==> src/rtl/lc3_int_ctrl_pkg.sv <==
// Shared types and constants for the LC-3 interrupt controller.
package lc3_pkg;
  localparam int PRI_W   = 3;
  localparam int IDX_W   = 2;
  localparam int DATA_W  = 16;
  localparam int VEC_W   = 8;
  localparam int MAX_SRC = 4;

  localparam logic [1:0] MASK_OFS  = 2'd0;
  localparam logic [1:0] PRIO_OFS  = 2'd1;
  localparam logic [1:0] TIMER_OFS = 2'd2;

  typedef enum logic [1:0] {
    IDLE     = 2'd0,
    POST     = 2'd1,
    WAIT_ACK = 2'd2,
    WITHDRAW = 2'd3
  } int_state_t;
endpackage

==> src/rtl/lc3_int_ctrl_if.sv <==
// CPU-side bundle: memory-mapped register bus plus the datapath interrupt handshake.
interface lc3_int_ctrl_if;
  import lc3_pkg::*;

  logic [DATA_W-1:0] io_addr;
  logic [DATA_W-1:0] io_wdata;
  logic              io_we;
  logic [DATA_W-1:0] io_rdata;
  logic              io_sel;
  logic [PRI_W-1:0]  cur_pri;
  logic              int_ack;
  logic              IRQ;
  logic [PRI_W-1:0]  INTP;
  logic [VEC_W-1:0]  INTV;

  modport master (
    output io_addr, io_wdata, io_we, cur_pri, int_ack,
    input  io_rdata, io_sel, IRQ, INTP, INTV
  );

  modport slave (
    input  io_addr, io_wdata, io_we, cur_pri, int_ack,
    output io_rdata, io_sel, IRQ, INTP, INTV
  );
endinterface

==> src/rtl/lc3_int_ctrl_arbiter.sv <==
// Combinational priority select: highest PRIO wins, ties to the lowest index,
// and the winner only counts if it outranks the current processor priority.
module lc3_int_arbiter
  import lc3_pkg::*;
#(
  parameter int NUM_SRC = 4
) (
  input  logic [NUM_SRC-1:0]       req,
  input  logic [PRI_W*NUM_SRC-1:0] prio,
  input  logic [PRI_W-1:0]         cur_pri,
  output logic                     valid,
  output logic [IDX_W-1:0]         idx
);
  logic             found;
  logic [PRI_W-1:0] best;

  always_comb begin
    found = 1'b0;
    best  = '0;
    idx   = '0;
    for (int k = 0; k < NUM_SRC; k++) begin
      // strict '>' keeps the earlier (lower) index on a tie
      if (req[k] && (!found || (prio[PRI_W*k +: PRI_W] > best))) begin
        found = 1'b1;
        best  = prio[PRI_W*k +: PRI_W];
        idx   = IDX_W'(k);
      end
    end
    valid = found && (best > cur_pri);
  end
endmodule

==> src/rtl/lc3_int_ctrl.sv <==
// LC-3 interrupt controller: edge capture, mask/priority registers, post/withdraw FSM.
// Optional periodic timer source on the top index when LC3_INT_TIMER_EN is defined.
//
// state    | meaning
// IDLE     | waiting for an eligible pending source
// POST     | IRQ strobe with latched priority and vector
// WAIT_ACK | vector held until int_ack or loss of eligibility
// WITHDRAW | IRQ strobe with INTP=0 to cancel the datapath INT
module lc3_int_ctrl
  import lc3_pkg::*;
#(
  parameter int               NUM_SRC  = 4,
  parameter logic [VEC_W-1:0] VEC_BASE = 8'h80,
  parameter logic [15:0]      IO_BASE  = 16'hFE10
) (
  input  logic               clk,
  input  logic               rst,
  input  logic [NUM_SRC-1:0] dev_req,
  output logic [NUM_SRC-1:0] dev_ack,
  lc3_int_ctrl_if.slave      bus
);
  int_state_t                state, state_nx;
  logic [NUM_SRC-1:0]        req_q, edge_q, pending, mask, set_vec, clr_vec, win_oh;
  logic [PRI_W*NUM_SRC-1:0]  prio;
  logic [IDX_W-1:0]          win_idx, arb_idx;
  logic [PRI_W-1:0]          win_pri, arb_pri;
  logic                      arb_valid, take;
  logic [DATA_W-1:0]         ofs, rdata;
  logic                      wr_mask, wr_prio;
  logic                      unused_wdata;

  assign ofs          = bus.io_addr - IO_BASE;
  assign bus.io_sel   = (ofs < 16'd3);
  assign wr_mask      = bus.io_we && bus.io_sel && (ofs[1:0] == MASK_OFS);
  assign wr_prio      = bus.io_we && bus.io_sel && (ofs[1:0] == PRIO_OFS);
  assign unused_wdata = ^bus.io_wdata[DATA_W-1:PRI_W*NUM_SRC];

`ifdef LC3_INT_TIMER_EN
  logic [DATA_W-1:0] timer, cnt;
  logic              wr_timer, tick;

  assign wr_timer = bus.io_we && bus.io_sel && (ofs[1:0] == TIMER_OFS);
  assign tick     = (timer != '0) && (cnt == '0);

  always_ff @(posedge clk) begin
    if (!rst) begin
      timer <= '0;
      cnt   <= '0;
    end else begin
      if (wr_timer) timer <= bus.io_wdata;
      if (timer == '0)    cnt <= '0;
      else if (cnt == '0) cnt <= timer;
      else                cnt <= cnt - 16'd1;
    end
  end
`endif

  always_comb begin
    set_vec = edge_q;
`ifdef LC3_INT_TIMER_EN
    set_vec[NUM_SRC-1] = tick;
`endif
  end

  always_comb begin
    rdata = '0;
    if (bus.io_sel) begin
      case (ofs[1:0])
        MASK_OFS:  rdata = (DATA_W'(pending) << 8) | DATA_W'(mask);
        PRIO_OFS:  rdata = DATA_W'(prio);
`ifdef LC3_INT_TIMER_EN
        TIMER_OFS: rdata = timer;
`endif
        default:   rdata = '0;
      endcase
    end
  end
  assign bus.io_rdata = rdata;

  lc3_int_arbiter #(.NUM_SRC(NUM_SRC)) u_arb (
    .req     (pending & mask),
    .prio    (prio),
    .cur_pri (bus.cur_pri),
    .valid   (arb_valid),
    .idx     (arb_idx)
  );

  assign arb_pri = prio[PRI_W*arb_idx +: PRI_W];
  assign win_oh  = NUM_SRC'(1) << win_idx;
  assign clr_vec = take ? win_oh : '0;

  always_comb begin
    state_nx = state;
    take     = 1'b0;
    bus.IRQ  = 1'b0;
    bus.INTP = '0;
    bus.INTV = '0;
    case (state)
      IDLE: if (arb_valid) state_nx = POST;
      POST: begin
        bus.IRQ  = 1'b1;
        bus.INTP = win_pri;
        bus.INTV = VEC_BASE + VEC_W'(win_idx);
        state_nx = WAIT_ACK;
      end
      WAIT_ACK: begin
        bus.INTV = VEC_BASE + VEC_W'(win_idx);
        // ack wins over a simultaneous loss of eligibility
        if (bus.int_ack) begin
          take     = 1'b1;
          state_nx = IDLE;
        end else if (((mask & win_oh) == '0) || (bus.cur_pri >= win_pri)) begin
          state_nx = WITHDRAW;
        end
      end
      WITHDRAW: begin
        bus.IRQ  = 1'b1;
        state_nx = IDLE;
      end
      default: state_nx = IDLE;
    endcase
  end

  always_ff @(posedge clk) begin
    if (!rst) begin
      state   <= IDLE;
      req_q   <= '0;
      edge_q  <= '0;
      pending <= '0;
      mask    <= '0;
      prio    <= '0;
      win_idx <= '0;
      win_pri <= '0;
      dev_ack <= '0;
    end else begin
      state   <= state_nx;
      req_q   <= dev_req;
      edge_q  <= dev_req & ~req_q;
      pending <= (pending & ~clr_vec) | set_vec;
      dev_ack <= clr_vec;
      if (wr_mask) mask <= bus.io_wdata[NUM_SRC-1:0];
      if (wr_prio) prio <= bus.io_wdata[PRI_W*NUM_SRC-1:0];
      if (state == IDLE && arb_valid) begin
        win_idx <= arb_idx;
        win_pri <= arb_pri;
      end
    end
  end
endmodule
==> src/flat_wrapper.sv <==
// flat-port wrapper written by rule: the top's interface ports become plain ports
module lc3_int_ctrl_flat import lc3_pkg::*;
#(
  parameter int               NUM_SRC  = 4,
  parameter logic [VEC_W-1:0] VEC_BASE = 8'h80,
  parameter logic [15:0]      IO_BASE  = 16'hFE10
)
  (clk, rst, dev_req, dev_ack, bus_io_addr, bus_io_wdata, bus_io_we, bus_cur_pri, bus_int_ack, bus_io_rdata, bus_io_sel, bus_IRQ, bus_INTP, bus_INTV);
  lc3_int_ctrl_if bus_i ();
  input  logic clk;
  input  logic rst;
  input  logic [NUM_SRC-1:0] dev_req;
  output logic [NUM_SRC-1:0] dev_ack;
  input wire logic [$bits(bus_i.io_addr)-1:0] bus_io_addr;
  input wire logic [$bits(bus_i.io_wdata)-1:0] bus_io_wdata;
  input wire logic [$bits(bus_i.io_we)-1:0] bus_io_we;
  input wire logic [$bits(bus_i.cur_pri)-1:0] bus_cur_pri;
  input wire logic [$bits(bus_i.int_ack)-1:0] bus_int_ack;
  output wire logic [$bits(bus_i.io_rdata)-1:0] bus_io_rdata;
  output wire logic [$bits(bus_i.io_sel)-1:0] bus_io_sel;
  output wire logic [$bits(bus_i.IRQ)-1:0] bus_IRQ;
  output wire logic [$bits(bus_i.INTP)-1:0] bus_INTP;
  output wire logic [$bits(bus_i.INTV)-1:0] bus_INTV;
  assign bus_i.io_addr = bus_io_addr;
  assign bus_i.io_wdata = bus_io_wdata;
  assign bus_i.io_we = bus_io_we;
  assign bus_i.cur_pri = bus_cur_pri;
  assign bus_i.int_ack = bus_int_ack;
  assign bus_io_rdata = bus_i.io_rdata;
  assign bus_io_sel = bus_i.io_sel;
  assign bus_IRQ = bus_i.IRQ;
  assign bus_INTP = bus_i.INTP;
  assign bus_INTV = bus_i.INTV;
  lc3_int_ctrl #(.NUM_SRC(NUM_SRC), .VEC_BASE(VEC_BASE), .IO_BASE(IO_BASE)) u_core (.clk(clk), .rst(rst), .dev_req(dev_req), .dev_ack(dev_ack), .bus(bus_i));
endmodule
==> config.mk <==
export PLATFORM = ihp-sg13g2
export DESIGN_NAME = lc3_int_ctrl_flat
export DESIGN_NICKNAME = d
export VERILOG_FILES = /design/src/rtl/lc3_int_ctrl_pkg.sv /design/src/rtl/lc3_int_ctrl_if.sv /design/src/rtl/lc3_int_ctrl_arbiter.sv /design/src/rtl/lc3_int_ctrl.sv /design/src/flat_wrapper.sv
export SDC_FILE = /design/constraint.sdc
export NUM_CORES = 1
export LEC_CHECK = 0
export ABC_AREA = 1
export ABC_CLOCK_PERIOD_IN_PS = 1600
export BUFFER_PORTS_ARGS = -buffer_cell sg13g2_buf_2
export CAP_MARGIN = 5
export CORE_MARGIN = 24
export CORE_UTILIZATION = 48
export DETAILED_ROUTE_END_ITERATION = 6
export PLACE_DENSITY = 0.78
export SETUP_SLACK_MARGIN = 0.4
export SYNTH_ARGS = -nofsm -noshare
export SYNTH_HDL_FRONTEND = slang
export SYNTH_SLANG_ARGS = --single-unit
==> constraint.sdc <==
create_clock -name clk -period 1.6 [get_ports clk]
set_input_delay 0.32 -clock clk [delete_from_list [all_inputs] [get_ports clk]]
set_output_delay 0.32 -clock clk [all_outputs]
set_load 0.02 [all_outputs]
==> out/metrics.csv, run 1 <==
stage,metric,value,unit
status,outcome,"finished, violations left",
status,failing checks,setup timing,
floorplan,Rows,24,
drt,Metal2 wire length,5800,microns
power_and_ir_drop,internal power,1.63,mW
hold_path,hold_sp,u_core.req_q[1]$_SDFF_PN0_,
drt,antenna-violating nets left,0,
timing,Slew headroom,90.8,%
hold_path,Hold WC Path Type,reg -> reg,
job,maxcap violations,0,
global_route,vias in the first global route,2577,
power_and_ir_drop,leakage power,181,nW
placement,Place WS,-0.274,ns
setup_path,Worst EP arrival,2.10,ns
power_and_ir_drop,sequential group share of total power,69.0,%
logic_synthesis,Main synth FF type,dfrbpq_1,
global_route,Metal2 Use GR,18.3,%
logic_synthesis,sequential-to-total area share from yosys stat,44.6,%
setup_path,CP peak stage delay,0.21,ns
global_route,Metal3 Usage GRT,10.7,%
placement,I/O Buffers,62,
logic_synthesis,Mapped Cells,327,
clock_tree,latest clock arrival within the worst-skew pair,0.23,ns
setup_path,critical path startpoint category,register,
logic_synthesis,area of the mapped netlist,0.00429,sq mm
setup_path,Worst Setup SP,u_core.mask[0]$_SDFFE_PN0P_,
cells_and_area,share of layout cells above drive strength 1,31.4,%
timing,max-fanout violation count,0,
drt,via count,2584,
timing,Final Hold Slack,0.240,ns
global_route,initial antenna violation count,0,
cells_and_area,Area Overhead vs Synth,48.1,%
timing,clock skew,0.00644,ns
power_and_ir_drop,sw power,0.305,mW
clock_tree,Sink Count,39,
floorplan,Initial Util,50.2,%
timing,period utilisation layout,124,%
drt,DR WL Metal3,4370,microns
setup_path,Worst path most repeated cell,nand2_2,
timing,Final Hold Violating Endpoints,0,
clock_tree,root buf cell,buf_4,
timing,Final Max Tran Viols,0,
timing,fin crit period,1.98,ns
logic_synthesis,Mean Syn Cell Area,13.1,sq um
power_and_ir_drop,clock power share,24.9,%
setup_path,reg-to-reg setup timing slack,-0.38,ns
clock_tree,CTS Buf Count,9,
drt,residual DRC count,0,
setup_path,worst path bufs/invs,2,
clock_tree,CTS max path bufs,2,
drt,DRT iter0 DRCs,188,
cells_and_area,# diodes,0,
drt,Metal4 Routed Length,457,microns
floorplan,core area,0.00853,sq mm
setup_path,kind of critical path,reg -> reg,
floorplan,# Taps,0,
floorplan,die height,143,microns
power_and_ir_drop,Comb power frac,6.0,%
logic_synthesis,Syn. warnings,1,
timing,min setup slack post-route,-0.381,ns
drt,via/cell ratio,5.17,
clock_tree,"CTS clk-pin slew, worst paths",0.04,ns
drt,Routed WL,10600,microns
setup_path,CP Max Fanout,4,
global_route,first-pass GRT wire length,16000,microns
cells_and_area,Nets,538,
floorplan,Horiz. Die Dim,143,microns
timing,Final Setup Violations,6,
logic_synthesis,Post-synth top cells,"45 x inv_1, 39 x dfrbpq_1, 38 x nand2_1, 38 x nor2_1, 36 x a21oi_1",
power_and_ir_drop,power per cell area,305,mW/mm^2
setup_path,worst r2r src,u_core.mask[0]$_SDFFE_PN0P_,
timing,Worst-Margin Slew,0.232,ns
logic_synthesis,cell accounting for the most synthesized area,dfrbpq_1,
logic_synthesis,"FF+latch count, synth",39,
drt,First-pass DRT Iterations,4,
global_route,gr usage total,7.04,%
global_route,pin count of the biggest net entering global routing,9,
power_and_ir_drop,Sw Share,15.7,%
floorplan,die area,0.0203,sq mm
global_route,Metal4 usage,0,%
power_and_ir_drop,worst vdd ir,3380,uV
clock_tree,number of hold buffers added after cts,0,
global_route,GR peak layer,Metal2,
setup_path,kind of end point of the critical path,register,
logic_synthesis,synth unique cells,24,
clock_tree,H-tree depth,3,
setup_path,CP max stage cell,dfrbpq_2,
cells_and_area,Fill cells,383,
placement,post-placement cell area,0.00552,sq mm
setup_path,worst-path cell chain,nand3_1 -> nand2_1 -> nand2_2 -> nand2_2 -> nand2_2 -> nand2_2 -> nand2_2 -> nand2_2 -> nor2b_2 -> nor2_2 -> nand2_2 -> nand2_2 -> nand2_2 -> nand2_2 -> nand2_2 -> a22oi_1 -> nand2_2 -> nand2_2 -> buf_2 -> nand2_2 -> inv_1 -> nand3_1 -> a21oi_2 -> nor2_1,
logic_synthesis,"top cells by area, synth","dfrbpq_1 45%, a21oi_1 7.6%, nand2_1 6.4%",
placement,Routability Congestion,0.579,
global_route,gr ovfl total,0,
clock_tree,CTS tree,built,
cells_and_area,cell area after layout,0.00635,sq mm
power_and_ir_drop,overall power,1.94,mW
logic_synthesis,Yosys top cell area share,44.6,%
timing,fmax,505,MHz
drt,drt wl/cell,21.2,microns
floorplan,I/O pin total,76,
timing,RSZ-0062 raised after global routing,true,
logic_synthesis,most numerous cell in the Yosys netlist,inv_1,
timing,Setup TNS,-2.05,ns
placement,DP HPWL,8230,microns
setup_path,"delay-heaviest family, CP",simple AND/OR/NAND/NOR gates,
setup_path,data required time of the worst path,1.72,ns
[worst register-to-register path, delay by kind of cell, from the launching register on]
family	cells	stage delay, ns
and+or+nand+nor	20	1.32
buffers and inverters	2	0.14
AOI/OAI and AO/OA	2	0.20
DFF	1	0.21
[metal layers]
metal / part of all wire [%] / vias up
Metal2: 55 / 1114
Metal3: 41 / 77
Metal5: 0 / -
Metal4: 4.3 / 0
Metal1: - / 1393
[registers in the layout, indices dropped and copies added, names as in the netlist]
register	cells
u_core.win_idx	2
u_core.state	2
u_core.pending	4
u_core.edge_q	4
u_core.mask	4
u_core.win_pri	3
u_core.req_q	4
u_core.dev_ack	4
u_core.prio	12
[layout by cell type, fill, tap and decap left out, drive strengths merged, types with 5 or more instances in the layout]
cell type,netlist,routed
tielo,1,9
nand3,26,26
buf,17,143
dfrbpq,39,39
nor3,9,9
nand2,55,55
nand2b,5,5
nor2,40,40
o21ai,24,24
inv,45,46
nor2b,9,9
tiehi,1,39
a21oi,36,36
a22oi,13,13
[final cells by class]
cell class	count	area (sq um)	share of cell area (%)
Clock inverter	1	5.44	0.0857
Timing Repair Buffer	128	1440	22.7
Clock buffer	15	174	2.74
Inverter	45	263	4.14
Sequential cell	39	1920	30.2
Multi-Input combinational cell	224	2200	34.6
Tie cell	48	348	5.49
[power by group through the flow]
stage | clock network (mW) | logic (mW) | registers, mW
CTS | 0.494 | 0.109 | 1.34
global placement | 0 | 0.0964 | 1.35
global route | 0.541 | 0.130 | 1.34
floorplan | 0 | 0.0539 | 1.35
detailed placement | 0 | 0.0991 | 1.35
finish | 0.483 | 0.117 | 1.34
[logic make-up after synthesis]
group	after synthesis	share of synthesized area [%]
simple gates	149	29.7
other cells	2	0.339
buf+inv	62	8.76
compound gates	75	16.7
flops	39	44.6
[final timing paths]
| check | end | cells past startpoint |
|---|---|---|
| max reg2reg | u_core.win_pri[2]$_SDFFE_PN0P_ | 24 |
| max | u_core.win_pri[2]$_SDFFE_PN0P_ | 24 |
| min | u_core.edge_q[1]$_SDFF_PN0_ | 1 |
| min reg2reg | u_core.edge_q[1]$_SDFF_PN0_ | 1 |
[per-stage QoR]
step           cells  util (%)
2_1_floorplan    373         -
5_1_grt          500      74.4
3_3_place_gp     464      64.7
3_5_place_dp     464      64.7
6_report         500      74.4
4_1_cts          489      71.0
[timing repair]
| item | in CTS | in global routing |
|---|---|---|
| setup buffers | 9 | 11 |
| setup endpoints to repair | 21 | 33 |
| resized for setup | 29 | 34 |
| pin swaps | 10 | 12 |
No activity file was read; power rests on OpenSTA's default activity.
==> inputs of run 2 (changes only) <==
- RECOVER_POWER: unset -> 100
==> out/metrics.csv, run 2 (same netlist as run 1, synthesis figures left out) <==
stage,metric,value,unit,change
status,outcome,"finished, violations left",,
status,failing checks,setup timing,,
cells_and_area,share of layout cells above drive strength 1,26.2,%,-5.2 points
timing,Final Setup Violations,6,,unchanged
drt,Routed WL,10600,microns,-0.26%
floorplan,die area,0.0203,sq mm,unchanged
floorplan,I/O pin total,76,,unchanged
timing,clock skew,0.00642,ns,-0.0000166 ns
setup_path,Worst path most repeated cell,nand2_2,,
job,maxcap violations,0,,unchanged
cells_and_area,cell area after layout,0.00616,sq mm,-3.0%
setup_path,CP Max Fanout,4,,unchanged
setup_path,Worst EP arrival,2.09,ns,about the same
floorplan,Rows,24,,unchanged
clock_tree,CTS max path bufs,2,,unchanged
timing,Worst-Margin Slew,0.226,ns,-0.00556 ns
setup_path,CP max stage cell,dfrbpq_2,,
placement,I/O Buffers,62,,unchanged
cells_and_area,Fill cells,415,,+8.4%
drt,residual DRC count,0,,unchanged
drt,First-pass DRT Iterations,4,,unchanged
drt,via count,2609,,+0.97%
drt,drt wl/cell,21.2,microns,-0.26%
clock_tree,Sink Count,39,,unchanged
setup_path,critical path startpoint category,register,,
clock_tree,CTS tree,built,,
setup_path,R2R depth,24,,unchanged
hold_path,Hold WC Path Type,reg -> reg,,
power_and_ir_drop,worst vdd ir,3380,uV,-0.10%
setup_path,CP peak stage delay,0.21,ns,about the same
clock_tree,H-tree depth,3,,unchanged
setup_path,worst-path cell chain,nand2_2 -> nor3_2 -> nor2_1 -> nand2_2 -> nand2_2 -> nand2_2 -> nand2_2 -> nand2_2 -> nor2b_2 -> nor2_2 -> nand2_2 -> nand2_2 -> nand2_2 -> nand2_2 -> nand2_2 -> a22oi_1 -> nand2_2 -> nand2_2 -> buf_2 -> nand2_2 -> inv_1 -> nand3_1 -> a21oi_2 -> nor2_1,,
power_and_ir_drop,leakage power,185,nW,+1.7%
placement,post-placement cell area,0.00552,sq mm,unchanged
floorplan,Horiz. Die Dim,143,microns,unchanged
floorplan,die height,143,microns,unchanged
placement,Routability Congestion,0.579,,unchanged
hold_path,Cells on Worst Hold Path,1,,unchanged
timing,RSZ-0062 raised after global routing,true,,
global_route,first-pass GRT wire length,16000,microns,unchanged
setup_path,data required time of the worst path,1.72,ns,about the same
cells_and_area,Biggest register,u_core.prio,,
clock_tree,root buf cell,buf_4,,
power_and_ir_drop,power per cell area,314,mW/mm^2,+2.9%
timing,fin crit period,1.97,ns,-0.00752 ns
timing,max-fanout violation count,0,,unchanged
timing,Final Max Tran Viols,0,,unchanged
timing,fmax,507,MHz,+0.38%
timing,period utilisation layout,123,%,-0.47 points
placement,Place WS,-0.274,ns,unchanged
timing,Setup TNS,-2.01,ns,+0.0395 ns
power_and_ir_drop,overall power,1.94,mW,-0.15%
cells_and_area,"commonest cells after routing, fill and taps aside","77 x buf_1, 44 x inv_1, 41 x buf_2, 39 x tiehi, 34 x dfrbpq_1",,
cells_and_area,Area Overhead vs Synth,43.7,%,
timing,min setup slack post-route,-0.373,ns,+0.00752 ns
global_route,gr usage total,7.04,%,unchanged
floorplan,core area,0.00853,sq mm,unchanged
clock_tree,latest clock arrival within the worst-skew pair,0.23,ns,about the same
setup_path,kind of end point of the critical path,register,,
global_route,vias in the first global route,2577,,unchanged
timing,Final Hold Slack,0.240,ns,-0.000381 ns
global_route,gr ovfl total,0,,unchanged
drt,via/cell ratio,5.22,,+0.97%
global_route,initial antenna violation count,0,,unchanged
clock_tree,CTS Buf Count,9,,unchanged
timing,Slew headroom,91.0,%,+0.22 points
clock_tree,"CTS clk-pin slew, worst paths",0.05,ns,about the same
floorplan,Initial Util,50.2,%,unchanged
setup_path,kind of critical path,reg -> reg,,
global_route,pin count of the biggest net entering global routing,9,,unchanged
drt,antenna-violating nets left,0,,unchanged
drt,DRT iter0 DRCs,190,,+1.1%
timing,Final Hold Violating Endpoints,0,,unchanged
cells_and_area,max FFs per register,12,,unchanged
cells_and_area,# diodes,0,,unchanged
floorplan,# Taps,0,,unchanged
cells_and_area,Nets,538,,unchanged
placement,DP HPWL,8230,microns,unchanged
cells_and_area,"commonest non-fill, non-tap cell in the layout",buf_1,,
==> run 2: cell count changes in the layout (fill, tap and decap cells not counted), moves of 2 or more <==
cell     delta
buf_16      -2
buf_1      +19
buf_8       -3
a21oi_2     -5
buf_2      -14
a21oi_1     +5
==> run 2: worst paths after layout <==
kind | startpoint | endpoint | slack, ns
max reg2reg | u_core.mask[0]$_SDFFE_PN0P_ | u_core.win_pri[2]$_SDFFE_PN0P_ | -0.37
min reg2reg | u_core.req_q[1]$_SDFF_PN0_ | u_core.edge_q[1]$_SDFF_PN0_ | 0.24
min | u_core.req_q[1]$_SDFF_PN0_ | u_core.edge_q[1]$_SDFF_PN0_ | 0.24
max | u_core.mask[0]$_SDFFE_PN0P_ | u_core.win_pri[2]$_SDFFE_PN0P_ | -0.37
==> run 2: critical path, delay by kind of cell (launching register included) <==
| family | cells | cell delay (ns) |
|---|---|---|
| buffers and inverters | 2 | 0.14 |
| AND/OR/NAND/NOR | 20 | 1.30 |
| flip-flops | 1 | 0.21 |
| AO/OA/AOI/OAI | 2 | 0.20 |
==> run 2: timing repair <==
action                     CTS  global route
setup buffers                9            11
hold buffers                 0             0
pin swaps                   10            12
gates resized for setup     29            34
setup endpoints to repair   21            33
==> run 2: per-stage QoR <==
step	utilization, %	instances
4_1_cts	71.0	489
3_5_place_dp	64.7	464
6_report	72.2	500
5_1_grt	72.2	500
2_1_floorplan	-	373
3_3_place_gp	64.7	464
==> run 2: per-layer routing <==
metal   GRT usage (%)  wire, microns  up-vias
Metal3           10.7           4340      102
Metal4              0            585        0
Metal2           18.3           5670     1114
Metal5              0              0        -
Metal1              -              -     1393
==> run 2: cell type report <==
cell class / count / area (sq um) / area share [%]
clock inverters: 1 / 5.44 / 0.0883
flip-flops and latches: 39 / 1920 / 31.2
inverters: 45 / 259 / 4.21
multi-input cells: 224 / 2160 / 35.1
tie cells: 48 / 348 / 5.65
clock buffers: 15 / 174 / 2.83
repair buffers: 128 / 1290 / 20.9
==> run 2: power by group <==
part	internal, mW	switching, mW
Sequential	1.33	0.00498
Clock	0.250	0.231
Combinational	0.0498	0.0663
Total	1.63	0.302
==> inputs of run 3 (changes only) <==
- BUFFER_PORTS_ARGS: -buffer_cell sg13g2_buf_2 -> unset
- CORE_UTILIZATION: 48 -> 52
- DONT_BUFFER_PORTS: unset -> 1
- PLACE_DENSITY: 0.78 -> 0.72
- SETUP_SLACK_MARGIN: 0.4 -> 0.5
==> out/metrics.csv, run 3 (same netlist as run 1, synthesis figures left out) <==
stage,metric,value,unit,change
clock_tree,CTS Buf Count,9,,unchanged
timing,min setup slack post-route,-0.366,ns,+0.00719 ns
floorplan,# Taps,0,,unchanged
setup_path,data required time of the worst path,1.70,ns,-0.02 ns
drt,via/cell ratio,5.45,,+4.4%
setup_path,CP max stage cell,dfrbpq_2,,
timing,clock skew,0.0129,ns,+0.00650 ns
cells_and_area,utilization after layout,69.1,%,-3.1 points
setup_path,critical path startpoint category,register,,
setup_path,reg-to-reg endpoint,u_core.win_pri[2]$_SDFFE_PN0P_,,
timing,fmax,509,MHz,+0.37%
timing,Slew headroom,86.8,%,-4.2 points
cells_and_area,# diodes,0,,unchanged
global_route,gr ovfl total,0,,unchanged
global_route,first-pass GRT wire length,15500,microns,-2.9%
setup_path,worst path bufs/invs,9,,+7
cells_and_area,"commonest cells after routing, fill and taps aside","74 x buf_1, 39 x tiehi, 37 x inv_1, 35 x nor2_1, 35 x dfrbpq_1",,
floorplan,core area,0.00789,sq mm,-7.6%
clock_tree,H-tree depth,3,,unchanged
timing,Final Max Tran Viols,0,,unchanged
hold_path,Worst Hold End,u_core.prio[7]$_SDFFE_PN0P_,,
setup_path,R2R depth,24,,unchanged
timing,Final Setup Violations,6,,unchanged
drt,via count,2440,,-6.5%
clock_tree,root buf cell,buf_4,,
setup_path,CP Max Fanout,5,,+1
power_and_ir_drop,worst vdd ir,4840,uV,+43%
drt,DRT iter0 DRCs,168,,-12%
floorplan,Horiz. Die Dim,139,microns,-2.6%
global_route,pin count of the biggest net entering global routing,28,,+19
cells_and_area,Biggest register,u_core.prio,,
setup_path,worst r2r src,u_core.pending[0]$_SDFF_PN0_,,
floorplan,die area,0.0193,sq mm,-5.1%
drt,drt wl/cell,22.9,microns,+8.3%
status,failing checks,setup timing,,
clock_tree,CTS tree,built,,
placement,I/O Buffers,0,,-100%
global_route,initial antenna violation count,0,,unchanged
placement,DP HPWL,7650,microns,-7.0%
cells_and_area,"commonest non-fill, non-tap cell in the layout",buf_1,,
setup_path,Worst path most repeated cell,nand2_2,,
timing,Worst-Margin Slew,0.331,ns,+0.105 ns
placement,dpl cells,399,,-14%
floorplan,I/O pin total,76,,unchanged
setup_path,reg-to-reg setup timing slack,-0.37,ns,about the same
power_and_ir_drop,power per cell area,345,mW/mm^2,+9.8%
cells_and_area,Area Overhead vs Synth,27.0,%,
drt,residual DRC count,0,,unchanged
cells_and_area,post-route insts no fill,448,,-10%
floorplan,Rows,23,,-4.2%
cells_and_area,share of layout cells above drive strength 1,17.6,%,-8.6 points
setup_path,Worst EP arrival,2.07,ns,-0.02 ns
setup_path,"delay-heaviest family, CP",simple AND/OR/NAND/NOR gates,,
timing,period utilisation layout,123,%,-0.45 points
placement,Routability Congestion,0.549,,-5.2%
timing,RSZ-0062 raised after global routing,true,,
setup_path,CP peak stage delay,0.21,ns,about the same
hold_path,Hold WC Path Type,in -> reg,,
clock_tree,CTS max path bufs,2,,unchanged
setup_path,Critical Path Stages,24,,unchanged
cells_and_area,max FFs per register,12,,unchanged
timing,fin crit period,1.97,ns,-0.00719 ns
clock_tree,number of hold buffers added after cts,0,,unchanged
global_route,vias in the first global route,2359,,-8.5%
clock_tree,Sink Count,39,,unchanged
hold_path,hold_sp,rst,,
power_and_ir_drop,leakage power,174,nW,-5.5%
setup_path,worst-path cell chain,nand3_1 -> nand2_1 -> nand2_2 -> nand2_2 -> nand2_2 -> nand2_2 -> nand2b_1 -> nand3_1 -> nand2_1 -> nand2_2 -> nand2_2 -> nand3_1 -> buf_1 -> buf_1 -> buf_1 -> buf_1 -> buf_1 -> buf_2 -> buf_2 -> buf_2 -> inv_2 -> o21ai_1 -> a21oi_2 -> nor2_1,,
clock_tree,latest clock arrival within the worst-skew pair,0.23,ns,about the same
status,outcome,"finished, violations left",,
drt,Routed WL,10300,microns,-3.0%
drt,antenna-violating nets left,0,,unchanged
hold_path,Cells on Worst Hold Path,2,,+1
timing,Final Hold Violating Endpoints,0,,unchanged
timing,max-fanout violation count,0,,unchanged
setup_path,kind of end point of the critical path,register,,
cells_and_area,Nets,486,,-9.7%
drt,First-pass DRT Iterations,4,,unchanged
floorplan,Initial Util,54.4,%,+4.1 points
global_route,gr usage total,7.14,%,+0.095 points
setup_path,kind of critical path,reg -> reg,,
floorplan,die height,139,microns,-2.6%
job,maxcap violations,0,,unchanged
clock_tree,"CTS clk-pin slew, worst paths",0.05,ns,about the same
## run 3: cell types whose count changed in the layout (fill, tap and decap cells not counted), sizes merged
| cell | delta |
|---|---|
| buf | -52 |
## run 3: how the worst max path moves through the flow
stage                                endpoint                         start
3_3_place_gp   u_core.win_pri[2]$_SDFFE_PN0P_  u_core.pending[0]$_SDFF_PN0_
5_1_grt        u_core.win_pri[2]$_SDFFE_PN0P_  u_core.pending[0]$_SDFF_PN0_
4_1_cts        u_core.win_pri[1]$_SDFFE_PN0P_   u_core.mask[0]$_SDFFE_PN0P_
2_1_floorplan  u_core.win_pri[1]$_SDFFE_PN0P_  u_core.pending[0]$_SDFF_PN0_
3_5_place_dp   u_core.win_pri[0]$_SDFFE_PN0P_  u_core.pending[0]$_SDFF_PN0_
6_report       u_core.win_pri[2]$_SDFFE_PN0P_  u_core.pending[0]$_SDFF_PN0_
## run 3: layout make-up
class,instances,area [sq um]
Sequential cell,39,1920
Inverter,45,279
Clock buffer,15,174
Clock inverter,1,5.44
Timing Repair Buffer,76,608
Fill cell,410,2440
Multi-Input combinational cell,224,2110
Tie cell,48,348
## run 3: where the power goes
part           switching (mW)  internal [mW]
logic                  0.0450         0.0166
clock network           0.229          0.250
registers             0.00518           1.33
total                   0.279           1.60
## run 3: timing repair
| item | CTS | global route |
|---|---|---|
| setup buffers | 25 | 8 |
| setup endpoints to repair | 33 | 37 |
| gates resized for setup | 29 | 27 |
| pin swaps | 21 | 24 |
## run 3: stage by stage
stage	setup TNS [ns]	total power, mW	hold WS [ns]	area, sq um	setup slack (ns)
3_5_place_dp	-1.66	1.41	0.224	4940	-0.299
4_1_cts	-1.60	1.89	0.184	5430	-0.283
3_3_place_gp	-1.24	1.41	0.222	4940	-0.223
2_1_floorplan	-0.532	1.41	0.218	4760	-0.123
6_report	-2.03	1.88	0.182	5450	-0.366
5_1_grt	-3.02	1.94	0.176	5450	-0.528
## run 3: layer usage
metal / wire (microns) / vias up / GRT usage (%)
Metal3: 4290 / 76 / 11.1
Metal1: - / 1292 / -
Metal4: 495 / 0 / 0
Metal2: 5490 / 1072 / 18.2
Metal5: 0 / - / 0
## run 3: worst register-to-register path, stage by stage (launching register included)
cell	delay [ns]
dfrbpq_2	0.21
nand3_1	0.11
nand2_1	0.07
nand2_2	0.05
nand2_2	0.04
nand2_2	0.07
nand2_2	0.07
nand2b_1	0.09
nand3_1	0.05
nand2_1	0.07
nand2_2	0.04
nand2_2	0.07
nand3_1	0.06
buf_1	0.08
buf_1	0.07
buf_1	0.07
buf_1	0.07
buf_1	0.07
buf_2	0.07
buf_2	0.07
buf_2	0.07
inv_2	0.02
o21ai_1	0.12
a21oi_2	0.09
nor2_1	0.06
